## config.mk

```make
export PLATFORM = ihp-sg13g2
export DESIGN_NAME = arith_result_serializer
export DESIGN_NICKNAME = d
export VERILOG_FILES = /design/src/rtl/arith_result_serializer.sv
export SDC_FILE = /design/constraint.sdc
export NUM_CORES = 1
export LEC_CHECK = 0
export ABC_CLOCK_PERIOD_IN_PS = 1730
export BUFFER_PORTS_ARGS = -buffer_cell sg13g2_buf_2
export CAP_MARGIN = 20
export CORE_MARGIN = 17
export CORE_UTILIZATION = 44
export DETAILED_ROUTE_END_ITERATION = 12
export PLACE_DENSITY = 0.71
export SLEW_MARGIN = 15
export SYNTH_ARGS = -nofsm -noshare
export SYNTH_HDL_FRONTEND = slang
export SYNTH_SLANG_ARGS = --single-unit
```

## constraint.sdc

```tcl
create_clock -name clk -period 1.73 [get_ports clk]
set_input_delay 0.173 -clock clk [delete_from_list [all_inputs] [get_ports clk]]
set_output_delay 0.173 -clock clk [all_outputs]
set_load 0.05 [all_outputs]
```

## src/rtl/arith_result_serializer.sv

```systemverilog
// arith_result_serializer: captures the five arithmetic results in one handshake
// and streams them as tagged words, optionally closed by an XOR checksum word.
module arith_result_serializer #(
    parameter int unsigned WIDTH       = 8,
    parameter bit          EN_CHECKSUM = 1'b1
) (
    input  logic             clk,
    input  logic             rst_n,
    input  logic [WIDTH-1:0] res1,
    input  logic [WIDTH-1:0] res2,
    input  logic [WIDTH-1:0] res3,
    input  logic [WIDTH-1:0] res4,
    input  logic [WIDTH-1:0] res5,
    input  logic             in_valid,
    output logic             in_ready,
    output logic [WIDTH-1:0] out_data,
    output logic [2:0]       out_tag,
    output logic             out_last,
    output logic             out_valid,
    input  logic             out_ready,
    output logic [15:0]      frame_cnt
);

    localparam int unsigned NWORDS = 6;
    localparam logic [2:0]  LAST   = EN_CHECKSUM ? 3'd5 : 3'd4;

    typedef enum logic {
        IDLE = 1'b0,
        SEND = 1'b1
    } state_t;

    state_t           state_q;
    state_t           state_d;
    logic [2:0]       idx_q;
    logic [2:0]       idx_d;
    logic [WIDTH-1:0] bank_q [NWORDS];
    logic [WIDTH-1:0] checksum;
    logic             capture;
    logic             frame_done;

    // Checksum word: plain bitwise XOR of the five results.
    assign checksum = res1 ^ res2 ^ res3 ^ res4 ^ res5;

    // Next-state and output decode; in_ready in SEND is the only path from out_ready.
    always_comb begin
        state_d    = state_q;
        idx_d      = idx_q;
        in_ready   = 1'b0;
        out_valid  = 1'b0;
        out_data   = '0;
        out_tag    = 3'd0;
        out_last   = 1'b0;
        capture    = 1'b0;
        frame_done = 1'b0;
        case (state_q)
            IDLE: begin
                in_ready = 1'b1;
                if (in_valid) begin
                    capture = 1'b1;
                    idx_d   = 3'd0;
                    state_d = SEND;
                end
            end
            SEND: begin
                out_valid = 1'b1;
                out_data  = bank_q[idx_q];
                out_tag   = idx_q;
                out_last  = (idx_q == LAST);
                in_ready  = out_ready && (idx_q == LAST);
                if (out_ready) begin
                    if (idx_q == LAST) begin
                        frame_done = 1'b1;
                        idx_d      = 3'd0;
                        if (in_valid) begin
                            capture = 1'b1;
                        end else begin
                            state_d = IDLE;
                        end
                    end else begin
                        idx_d = idx_q + 3'd1;
                    end
                end
            end
            default: begin
                state_d = IDLE;
                idx_d   = 3'd0;
            end
        endcase
    end

    // State, word index and completed-frame counter.
    always_ff @(posedge clk or negedge rst_n) begin
        if (!rst_n) begin
            state_q   <= IDLE;
            idx_q     <= 3'd0;
            frame_cnt <= 16'd0;
        end else begin
            state_q <= state_d;
            idx_q   <= idx_d;
            if (frame_done) begin
                frame_cnt <= frame_cnt + 16'd1;
            end
        end
    end

    // Word bank: results are sampled only on the capture edge.
    always_ff @(posedge clk or negedge rst_n) begin
        if (!rst_n) begin
            for (int i = 0; i < NWORDS; i++) begin
                bank_q[i] <= '0;
            end
        end else if (capture) begin
            bank_q[0] <= res1;
            bank_q[1] <= res2;
            bank_q[2] <= res3;
            bank_q[3] <= res4;
            bank_q[4] <= res5;
            bank_q[5] <= checksum;
        end
    end

endmodule

```

# Yosys cells after proc, flatten, opt, wreduce, memory -nomap -nowiden
# Cells that the tools add are included.
[op_classes] n_mux=22 addsub=2 n_bitwise=6 order_cmp=1 n_eq_ne=3 n_reduce_logical=2
[op_table] operator="$xor A8 B8 Y8" n=4
[op_table] operator="$bmux W8 S3" n=1
[op_table] operator="$mux W8" n=3
[op_table] operator="$add A16 B1 Y16 const B" n=1
[op_table] operator="$mux W3" n=4
[op_table] operator="$mux W1" n=10
[op_table] operator="$pmux W1 S2" n=3
[op_table] operator="$pmux W3 S2" n=1
[op_table] operator="$ge A4 B4 Y1 const B" n=1
[op_table] operator="$ne A2 B2 Y1 const B" n=2
[op_table] operator="$not A3 Y4" n=1
[op_table] operator="$add A3 B1 Y3 const B" n=1
[op_table] operator="$eq A3 B3 Y1 const B" n=1
[op_table] operator="$reduce_and A2 Y1" n=1
[op_table] operator="$logic_and A1 B1 Y1" n=1
[op_table] operator="$not A1 Y1" n=1
[totals] word_cells=45 in_bits=44 register_bits=68 output_inout_bits=30

# Logic depth before layout (Yosys ltp)
# Gate-level depths: netlist of run 1.
[depth] depth_word=5 mapped_depth=7 ltp_nobuf=4

# Least setup slack after synthesis of run 1
# No wires, ideal clock.
[synth_timing] path_kind="reg2out" startpoint="register state_q" endpoint="output port out_data[6]" required_time_ns=1.557 n_path_buf=2 path_slack_ns=0.260 stages_incl_launch_ff=7 t_arrival_ns=1.297 cell_sequence="dfrbpq_1 buf_1 and2_1 and2_1 buf_1 a22oi_1 inv_1"
[synth_via] elab_chain_cells=1
[synth_rtl] item="start: declaration" line_no="32" rtl="state_t state_q;"
[synth_rtl] item="start signal: assignment" line_no="98" rtl="state_q <= state_d;"
[synth_rtl] item="$mux W8" line_no="55" rtl="case (state_q)"
[synth_rtl] item="end: declaration" line_no="16" rtl="output logic [WIDTH-1:0] out_data,"
# No other way between the ends.

# Final worst setup path of run 1
[layout_timing] startpoint="register state_q" endpoint="output port out_data[2]"
# Same word-level chain as after synthesis.

==> out/results.ini, run 1 <==
[critical_path]
max_stage_delay_ns = 0.23
critPathRequiredTime_ns = 1.56
crit_path_top_delay_cell = dfrbpq_1
worstPathCellList = buf_2, nor2b_1, buf_1, a22oi_1, inv_1, buf_2
critical_path_class = register to primary output
path_delay_family = buffers and inverters
path_buf_inv = 4
cp-start-kind = register
crit_fanout = 8
critPathCaptureType = primary output
cp.arrival_ns = 1.40
critPathMostFrequentCell = buf_2

[die]
start_util_pct = 45.87
io_pins = 74
dieHeight_um = 151.7
die_x_um = 151.7
die-area_um2 = 23010
coreArea_um2 = 13280
nWellTaps = 0
rows = 30

[clocking]
cts_setup_buffers = 0
htreeDepth = 4
insertion_delay_ns = 0.33
clk_pin_slew_ns = 0.03
cts-buffers-inserted = 17
cts_tree = done
postCtsHoldBufs = 0
cts.sinks = 68
cts_buffer_depth = 2
cts_resized = 0
cts_root_buf = buf_4

[cells_and_area]
multi_input_area_um2 = 2571
fin_cells = 376
drive_above_1_share_pct = 25.80
final_common_cell = buf_2
seq_area_um2 = 3331
nets = 410
antenna_cells = 0
utilization_pct = 54.89
final_cell_mix = buf_2, dfrbpq_1, mux2_1, xnor2_1, buf_1
fillers = 695
area_growth_pct = 19.65

[global_route]
grt_pass1_vias = 2462
grt-ovfl-total = 0
antenna_found_initial = 0
grt_max_degree = 17
grt_pass1_wl_mm = 16.51
grt_util_all_layers_pct = 6.422

[synth]
syn_area_um2 = 6093
synth_nets = 300
yosysTopAreaCell = dfrbpq_1
synth-main-ff-cell = dfrbpq_1
synth_top_cell_area_share_pct = 54.68
yosysSeqAreaShare_pct = 54.68
ys_warn_count = 1
synthCells = 256
syn_area_per_cell_um2 = 23.80
synth_cell_type_count = 25
ys_top_cells_by_area = dfrbpq_1, mux2_1, xnor2_1, mux4_1, xor2_1
synth-seq-cells = 68

[power_and_ir_drop]
powerDensity_nw_per_um2 = 872.1
power.leakage_nw = 427.5
ir_drop_uv = 7111

[run_status]
status = finished with violations
violations = fanout limit

[timing]
clock_skew_ns = 0.005161
setup_violations = 0
setup_tns_ns = 0
fmax_mhz = 637.2
hold_viol = 0
rsz0062_at_grt = no
drv_fanout = 1
period_share_pct = 90.72
slew_headroom_pct = 86.92
finalMaxSlewViolations = 0
post-route-min-period_ns = 1.569
setup_ws_ns = 0.1606
timing.hold.ws_ns = 0.02993
worst_slew_pin_slew_ns = 0.3279

[route]
vias = 2161
drtIter0Drc = 84
first_pass_iters = 4
drt_wl_total_mm = 10.50
viasPerCell = 5.747
drc = 0
ant_nets = 0
wire_per_inst_um = 27.92

[flow_run]
maxCapViolCount = 0

[place]
dp_cells = 347
place_hpwl_mm = 8.371
pre_cts_slack_ns = 0.3230
portBuffers = 73
place.gp.congestion = 0.5106

[min_path]
hp-class = primary input to register

-- layer usage --
| layer | routed length, µm | part of all wire [%] | global-route usage [%] | vias to the layer above |
|---|---|---|---|---|
| Metal1 | - | - | - | 1188 |
| Metal2 | 5431 | 52 | 15.30 | 956 |
| Metal3 | 4929 | 47 | 10.65 | 17 |
| Metal4 | 137 | 1.3 | 0.3155 | 0 |
| Metal5 | 0 | 0 | 0 | - |
-- registers in the layout (all words and copies together), names as in the netlist --
| signal | count |
|---|---|
| state_q | 1 |
| frame_cnt | 16 |
| bank_q | 48 |
| idx_q | 3 |
-- where the power goes --
group	switching (mW)	internal, mW
combinational	1.02	0.970
sequential	0.254	2.96
clock	0.440	0.716
total	1.71	4.65
-- through the flow --
step	power, mW	area, µm²
floorplan	4.711	6093
global placement	5.212	6828
detailed placement	5.243	6828
CTS	6.410	7285
global route	6.667	7290
finish	6.358	7290
-- cell usage after synthesis (2+ instances only) --
| master | instances |
|---|---|
| mux4_1 | 8 |
| and3_1 | 2 |
| xnor2_1 | 42 |
| nor2_1 | 2 |
| o21ai_1 | 6 |
| nand4_1 | 4 |
| nand2b_1 | 5 |
| nand2_1 | 7 |
| and2_1 | 9 |
| mux2_1 | 56 |
| a22oi_1 | 8 |
| dfrbpq_1 | 68 |
| buf_8 | 3 |
| xor2_1 | 7 |
| buf_2 | 3 |
| nand3_1 | 3 |
| nor3_1 | 3 |
| inv_1 | 9 |
| nand3b_1 | 2 |
| buf_1 | 4 |
-- path summary, 6_finish.rpt --
check / slack, ns / cells after the start / end / start
worst max-delay path: 0.16 / 6 / out_data[2] / state_q
worst min-delay path: 0.03 / 2 / idx_q[0] / in_valid
worst max register to register: 0.29 / 6 / bank_q[27] / idx_q[0]
worst min register to register: 0.28 / 1 / frame_cnt[15] / frame_cnt[15]
max in group asynchronous: 1.10 / 3 / frame_cnt[3] / rst_n
min in group asynchronous: 0.09 / 1 / bank_q[46] / rst_n
-- cell families after synthesis --
| logic type | count (synthesis) | synth area share, % |
|---|---|---|
| xor+xnor | 49 | 11.67 |
| buf+inv | 20 | 3.127 |
| compound gates | 14 | 2.318 |
| mux | 64 | 21.68 |
| flops | 68 | 54.68 |
| simple gates | 41 | 6.522 |
-- cell type report --
cell class	count	share of cell area [%]
Timing Repair Buffer	102	12.10
Clock buffer	17	5.376
Inverter	9	0.6720
Clock inverter	12	0.8960
Sequential cell	68	45.69
Multi-Input combinational cell	168	35.27
Power figures use the tool's default switching activity.
==> inputs of run 2 (changes only) <==
- ABC_AREA: not set -> 1
- BUFFER_PORTS_ARGS: -buffer_cell sg13g2_buf_2 -> -buffer_cell sg13g2_buf_1
==> run 2 against run 1 <==
Against the previous run:
- the run still ends with fanout limit unresolved
- flip-flop and latch count did not move
- sequential power barely moved
- routed wire length rose by 9.5%
- critical path type unchanged
- clock skew fell by 0.0016 ns
- global-route usage rose by 0.68 points
- fmax fell by 2.1%
- largest power group unchanged
- critical endpoint is now out_data[1]
- synthesized cell count rose by 29%
- highest routed layer unchanged
- sequential share of layout area fell by 0.60 points
- first-iteration DRC count rose by 21%
- combinational power rose by 7%
==> out/results.ini, run 2 <==
[route]
vias = 2604  ; +20%
drtIter0Drc = 102  ; +21%
first_pass_iters = 4  ; unchanged
ant_nets = 0  ; unchanged
viasPerCell = 5.686  ; -1.1%
wire_per_inst_um = 25.10  ; -10%
drt_wl_total_mm = 11.50  ; +9.5%
drc = 0  ; unchanged

[synth]
ys_top_cells_by_area = dfrbpq_1, mux2_1, xnor2_1, a21oi_1, nor2_1
synth_top_cell_area_share_pct = 54.40  ; -0.28 points
synth_nets = 374  ; +25%
synth_cell_type_count = 23  ; -8.0%
yosysTopAreaCell = dfrbpq_1
synthCells = 330  ; +29%
post-synth-top-count-cell = dfrbpq_1
synth-seq-cells = 68  ; unchanged
syn_area_per_cell_um2 = 18.56  ; -22%
yosysSeqAreaShare_pct = 54.40  ; -0.28 points
ys_top_cells_by_count = dfrbpq_1, mux2_1, xnor2_1
synth-main-ff-cell = dfrbpq_1
syn_area_um2 = 6124  ; +0.51%
ys_warn_count = 1  ; unchanged

[power_and_ir_drop]
p_total_mw = 6.477  ; +1.9%
p_seq_share_pct = 49.5  ; -1.1 points
power_switching_mw = 1.912  ; +12%
combPwrFrac_pct = 32.5  ; +1.3 points
power.leakage_nw = 413.0  ; -3.4%
intPower_mw = 4.565  ; -1.8%
ir_drop_uv = 11080  ; +56%
powerDensity_nw_per_um2 = 876.3  ; +0.48%
power.share.clock_pct = 18.0  ; -0.2 points
p_sw_share_pct = 29.52  ; +2.6 points

[place]
place_hpwl_mm = 9.142  ; +9.2%
place.gp.congestion = 0.5238  ; +2.6%
dp_cells = 425  ; +22%
place_area_um2 = 6851  ; +0.35%
portBuffers = 73  ; unchanged

[run_status]
violations = fanout limit
status = finished with violations

[global_route]
grt-ovfl-total = 0  ; unchanged
grt_max_degree = 17  ; unchanged
grt_pass1_wl_mm = 18.12  ; +9.8%
grtUsagemetal2_pct = 16.86  ; +1.6 points
antenna_found_initial = 0  ; unchanged
grt_util_all_layers_pct = 7.100  ; +0.68 points
grt_pass1_vias = 2764  ; +12%
grtUsagemetal4_pct = 0.1182  ; -0.20 points
busiest_layer = Metal2
globalRoutemetal3Util_pct = 11.99  ; +1.3 points

[timing]
finalMaxSlewViolations = 0  ; unchanged
worst_slew_pin_slew_ns = 0.2957  ; -0.03221 ns
hold_viol = 0  ; unchanged
slew_headroom_pct = 88.21  ; +1.3 points
rsz0062_at_grt = yes
setup_tns_ns = 0  ; unchanged
post-route-min-period_ns = 1.603  ; +0.03321 ns
fmax_mhz = 624.0  ; -2.1%
drv_fanout = 1  ; unchanged
clock_skew_ns = 0.003567  ; -0.001594 ns
setup_violations = 0  ; unchanged
period_share_pct = 92.64  ; +1.9 points

[clocking]
cts_buffer_depth = 2  ; unchanged
cts-buffers-inserted = 17  ; unchanged
cts.sinks = 68  ; unchanged
clk_pin_slew_ns = 0.03  ; about the same
htreeDepth = 4  ; unchanged
postCtsHoldBufs = 0  ; unchanged
insertion_delay_ns = 0.34  ; about the same
cts_root_buf = buf_4
cts_tree = done

[die]
die-area_um2 = 23090  ; +0.39%
coreArea_um2 = 13340  ; +0.41%
nWellTaps = 0  ; unchanged
dieHeight_um = 152.0  ; +0.19%
start_util_pct = 45.92  ; about the same
rows = 30  ; unchanged
io_pins = 74  ; unchanged
die_x_um = 152.0  ; +0.19%

[cells_and_area]
antenna_cells = 0  ; unchanged
drive_above_1_share_pct = 8.952  ; -17 points
nets = 492  ; +20%
final_common_cell = buf_1
final_cell_mix = buf_1, dfrbpq_1, inv_1, mux2_1, xnor2_1
utilization_pct = 55.43  ; +0.54 points
largest_register = bank_q
top_regs = bank_q (48), frame_cnt (16), idx_q (3)
largest_register_ffs = 48  ; unchanged
area_growth_pct = 20.71
fin_cells = 458  ; +22%
stdcell_area_um2 = 7392  ; +1.4%
fillers = 746  ; +7.3%

[critical_path]
critPathRequiredTime_ns = 1.56  ; about the same
critical_path_class = register to primary output
critPathCaptureType = primary output
critPathMostFrequentCell = buf_1
cp-start-kind = register
cp.arrival_ns = 1.43  ; +0.03 ns
crit_path_top_delay_cell = nand2_1
worstPathCellList = buf_1, nand2_1, a21o_1, o21ai_1, buf_1
crit_fanout = 8  ; unchanged
max_stage_delay_ns = 0.30  ; +0.07 ns

[min_path]
hp-class = primary input to register

[flow_run]
maxCapViolCount = 0  ; unchanged

run 2: changes by cell type after synthesis, sizes merged, moves of 8 or more:
cell / previous run / this run
a21oi: 0 / 23
mux2: 56 / 32
and2: 9 / 1
inv: 9 / 28
nor2: 2 / 25
o21ai: 6 / 19
a21o: 0 / 8
xnor2: 42 / 31
nand2: 8 / 24
mux4: 8 / 0
nand2b: 5 / 17
run 2: cell type report:
cell class | count | area (µm²) | share of cell area (%)
flip-flops and latches | 68 | 3333 | 45.09
inverters | 28 | 172.4 | 2.332
clock buffers | 17 | 391.9 | 5.302
multi-input cells | 223 | 2537 | 34.32
repair buffers | 110 | 892.7 | 12.08
clock inverters | 12 | 65.32 | 0.8837
run 2: final timing paths:
path / start / to / slack [ns] / cells past startpoint
setup / recovery: state_q / out_data[1] / 0.13 / 5
hold / removal: res5[0] / bank_q[8] / 0.03 / 3
setup reg to reg: idx_q[1] / frame_cnt[14] / 0.27 / 10
hold reg to reg: bank_q[11] / bank_q[11] / 0.29 / 2
max in group asynchronous: rst_n / bank_q[41] / 1.08 / 4
min in group asynchronous: rst_n / bank_q[37] / 0.11 / 1
run 2: power by group through the flow:
stage / registers (mW) / clock network, mW / logic [mW]
after floorplan: 3.23 / 0 / 1.37
after global placement: 3.21 / 0 / 2.00
after detailed placement: 3.23 / 0 / 2.04
after CTS: 3.21 / 1.18 / 2.09
after global routing: 3.26 / 1.26 / 2.28
final: 3.21 / 1.16 / 2.11
run 2: per-layer routing:
| layer | routed length, µm | vias to the layer above |
|---|---|---|
| Metal5 | 0 | - |
| Metal2 | 5872 | 1172 |
| Metal1 | - | 1401 |
| Metal3 | 5450 | 31 |
| Metal4 | 172 | 0 |
run 2: per-stage QoR:
step | hold WS (ns) | setup slack [ns]
finish | 0.03387 | 0.1274
global placement | 0.2795 | 0.2114
CTS | 0.02028 | 0.03241
floorplan | 0.2682 | 0.1759
detailed placement | 0.2842 | 0.1652
global route | 0.004610 | -0.01012
run 2: cell families after synthesis:
kind of cell    synth area share, %
buf+inv                       4.297
mux                           9.482
compound gates                9.476
xor+xnor                      9.956
simple gates                  12.39
flops                         54.40
run 2: repair_timing:
item / CTS / global route
pin swaps: 1 / 1
endpoints found under the hold margin: 0 / 0
setup buffers: 2 / 2
setup endpoints to repair: 8 / 9
resized for setup: 6 / 6
run 2: critical path: cells and delay by family (launching register included):
kind | cells | cell delay [ns]
AND/OR/NAND/NOR | 1 | 0.30
buffers and inverters | 2 | 0.39
AO/OA/AOI/OAI | 2 | 0.22
flip-flops | 1 | 0.19
==> inputs of run 3 (changes only) <==
- HOLD_SLACK_MARGIN: not set -> 0.1
==> run 3 against run 2 <==
Against the previous run:
- the run still ends with fanout limit unresolved
- clock-buffer cell count is the same
- first-iteration DRC count is 21% lower
- flip-flop and latch count unchanged
- combinational power rose by 2%
- total power up 0.87%
- global-route usage increased by 0.41 points
- critical path depth grew 4
- highest routed layer unchanged
==> out/results.ini, run 3 (same netlist as run 2, synthesis figures left out) <==
[critical_path]
cp-start-kind = register
critical_path_class = register to primary output
crit_fanout = 8  ; unchanged
critPathRequiredTime_ns = 1.56  ; about the same
cp.arrival_ns = 1.47  ; +0.04 ns
critPathCaptureType = primary output

[clocking]
cts_tree = done
cts_buffer_depth = 2  ; unchanged
clk_pin_slew_ns = 0.03  ; about the same
htreeDepth = 4  ; unchanged
cts_root_buf = buf_4
cts.sinks = 68  ; unchanged
insertion_delay_ns = 0.34  ; about the same
cts-buffers-inserted = 17  ; unchanged

[global_route]
antenna_found_initial = 0  ; unchanged
grt_max_degree = 17  ; unchanged
grt-ovfl-total = 0  ; unchanged
grt_pass1_wl_mm = 19.35  ; +6.8%
grt_pass1_vias = 2929  ; +6.0%
grt_util_all_layers_pct = 7.509  ; +0.41 points

[cells_and_area]
fin_cells = 501  ; +9.4%
final_common_cell = buf_1
stdcell_area_um2 = 8089  ; +9.4%
multi_input_area_um2 = 2533  ; -0.14%
area_growth_pct = 32.09
antenna_cells = 0  ; unchanged
largest_register_ffs = 48  ; unchanged
seq_area_um2 = 3331  ; about the same
nets = 535  ; +8.7%
utilization_pct = 60.65  ; +5.2 points
largest_register = bank_q
drive_above_1_share_pct = 7.784  ; -1.2 points
final_cell_mix = buf_1, dfrbpq_1, dlygate4sd3_1, inv_1, mux2_1
top_regs = bank_q (48), frame_cnt (16), idx_q (3)
fillers = 683  ; -8.4%

[route]
wire_per_inst_um = 24.13  ; -3.9%
drc = 0  ; unchanged
vias = 2757  ; +5.9%
ant_nets = 0  ; unchanged
wl_metal4_um = 199  ; +16%
viasPerCell = 5.503  ; -3.2%
wl_metal2_mm = 6.451  ; +9.9%
drtIter0Drc = 81  ; -21%
drt_wl_total_mm = 12.09  ; +5.2%
route.metal3.wl_mm = 5.435  ; -0.28%
first_pass_iters = 4  ; unchanged

[power_and_ir_drop]
ir_drop_uv = 11150  ; +0.67%
power.leakage_nw = 389.3  ; -5.7%
powerDensity_nw_per_um2 = 807.7  ; -7.8%

[place]
portBuffers = 73  ; unchanged
dp_cells = 425  ; unchanged
place.gp.congestion = 0.5238  ; unchanged
place_hpwl_mm = 9.142  ; unchanged
place_area_um2 = 6851  ; unchanged

[die]
die-area_um2 = 23090  ; unchanged
coreArea_um2 = 13340  ; unchanged
rows = 30  ; unchanged
dieHeight_um = 152.0  ; unchanged
start_util_pct = 45.92  ; unchanged
nWellTaps = 0  ; unchanged
io_pins = 74  ; unchanged
die_x_um = 152.0  ; unchanged

[timing]
hold_viol = 0  ; unchanged
post-route-min-period_ns = 1.641  ; +0.03799 ns
worst_slew_pin_slew_ns = 0.2897  ; -0.006007 ns
clock_skew_ns = 0.007797  ; +0.004230 ns
slew_headroom_pct = 88.45  ; +0.24 points
rsz0062_at_grt = yes
drv_fanout = 1  ; unchanged
finalMaxSlewViolations = 0  ; unchanged
fmax_mhz = 609.5  ; -2.3%
setup_violations = 0  ; unchanged
period_share_pct = 94.83  ; +2.2 points

[run_status]
violations = fanout limit
status = finished with violations

[flow_run]
maxCapViolCount = 0  ; unchanged

[min_path]
hp-class = register to register

==> run 3: cell count changes in the layout (fill, tap and decap cells not counted), sizes merged <==
cell | previous run | this run
dlygate4sd3 | 0 | 43
==> run 3: worst paths after layout <==
path / to / startpoint / depth (start not counted) / slack, ns
min: bank_q[11] / bank_q[11] / 2 / 0.29
max in group asynchronous: bank_q[41] / rst_n / 5 / 0.74
max reg2reg: frame_cnt[14] / idx_q[1] / 10 / 0.25
min reg2reg: bank_q[11] / bank_q[11] / 2 / 0.29
min in group asynchronous: bank_q[37] / rst_n / 2 / 0.46
max: out_data[4] / idx_q[0] / 9 / 0.09
==> run 3: where the power goes <==
group	total (mW)	switching (mW)	internal (mW)
Clock	1.17	0.452	0.718
Combinational	2.16	1.24	0.925
Sequential	3.20	0.231	2.97
Total	6.53	1.92	4.61
==> run 3: layout make-up <==
cell class,instances,share of cell area (%)
Clock inverter,12,0.8075
Sequential cell,68,41.18
Clock buffer,17,4.845
Inverter,28,2.131
Multi-Input combinational cell,223,31.31
Timing Repair Buffer,153,19.72
==> run 3: timing repair <==
item                                    in CTS  in global routing
hold buffers                                43                  0
hold endpoints to repair                    44                  0
pin swaps                                    1                  1
setup buffers                                2                  2
resized for setup                            6                  4
endpoints found under the setup margin       8                  8
==> run 3: per-layer routing <==
metal   part of all wire (%)  track usage [%]  vias up
Metal5                     0                0        -
Metal1                     -                -     1487
Metal4                   1.6           0.1182        0
Metal3                    45            11.97       37
Metal2                    53            18.77     1233
==> run 3: critical path, stage by stage (launching register included) <==
cell and delay [ns]:
dfrbpq_1 0.19, buf_4 0.12, buf_4 0.12, nand2_1 0.09, inv_4 0.08, buf_1 0.11, a22oi_1 0.07, a21o_1 0.12
o21ai_1 0.08, buf_8 0.14
==> run 3: through the flow <==
stage	total power, mW	hold WS (ns)	worst slack [ns]	TNS [ns]
floorplan	4.599	0.2682	0.1759	0
global placement	5.215	0.2795	0.2114	0
CTS	6.544	0.2933	0.03241	0
detailed placement	5.266	0.2842	0.1652	0
global route	6.869	0.3086	-0.01790	-0.01912
finish	6.533	0.2916	0.08937	0
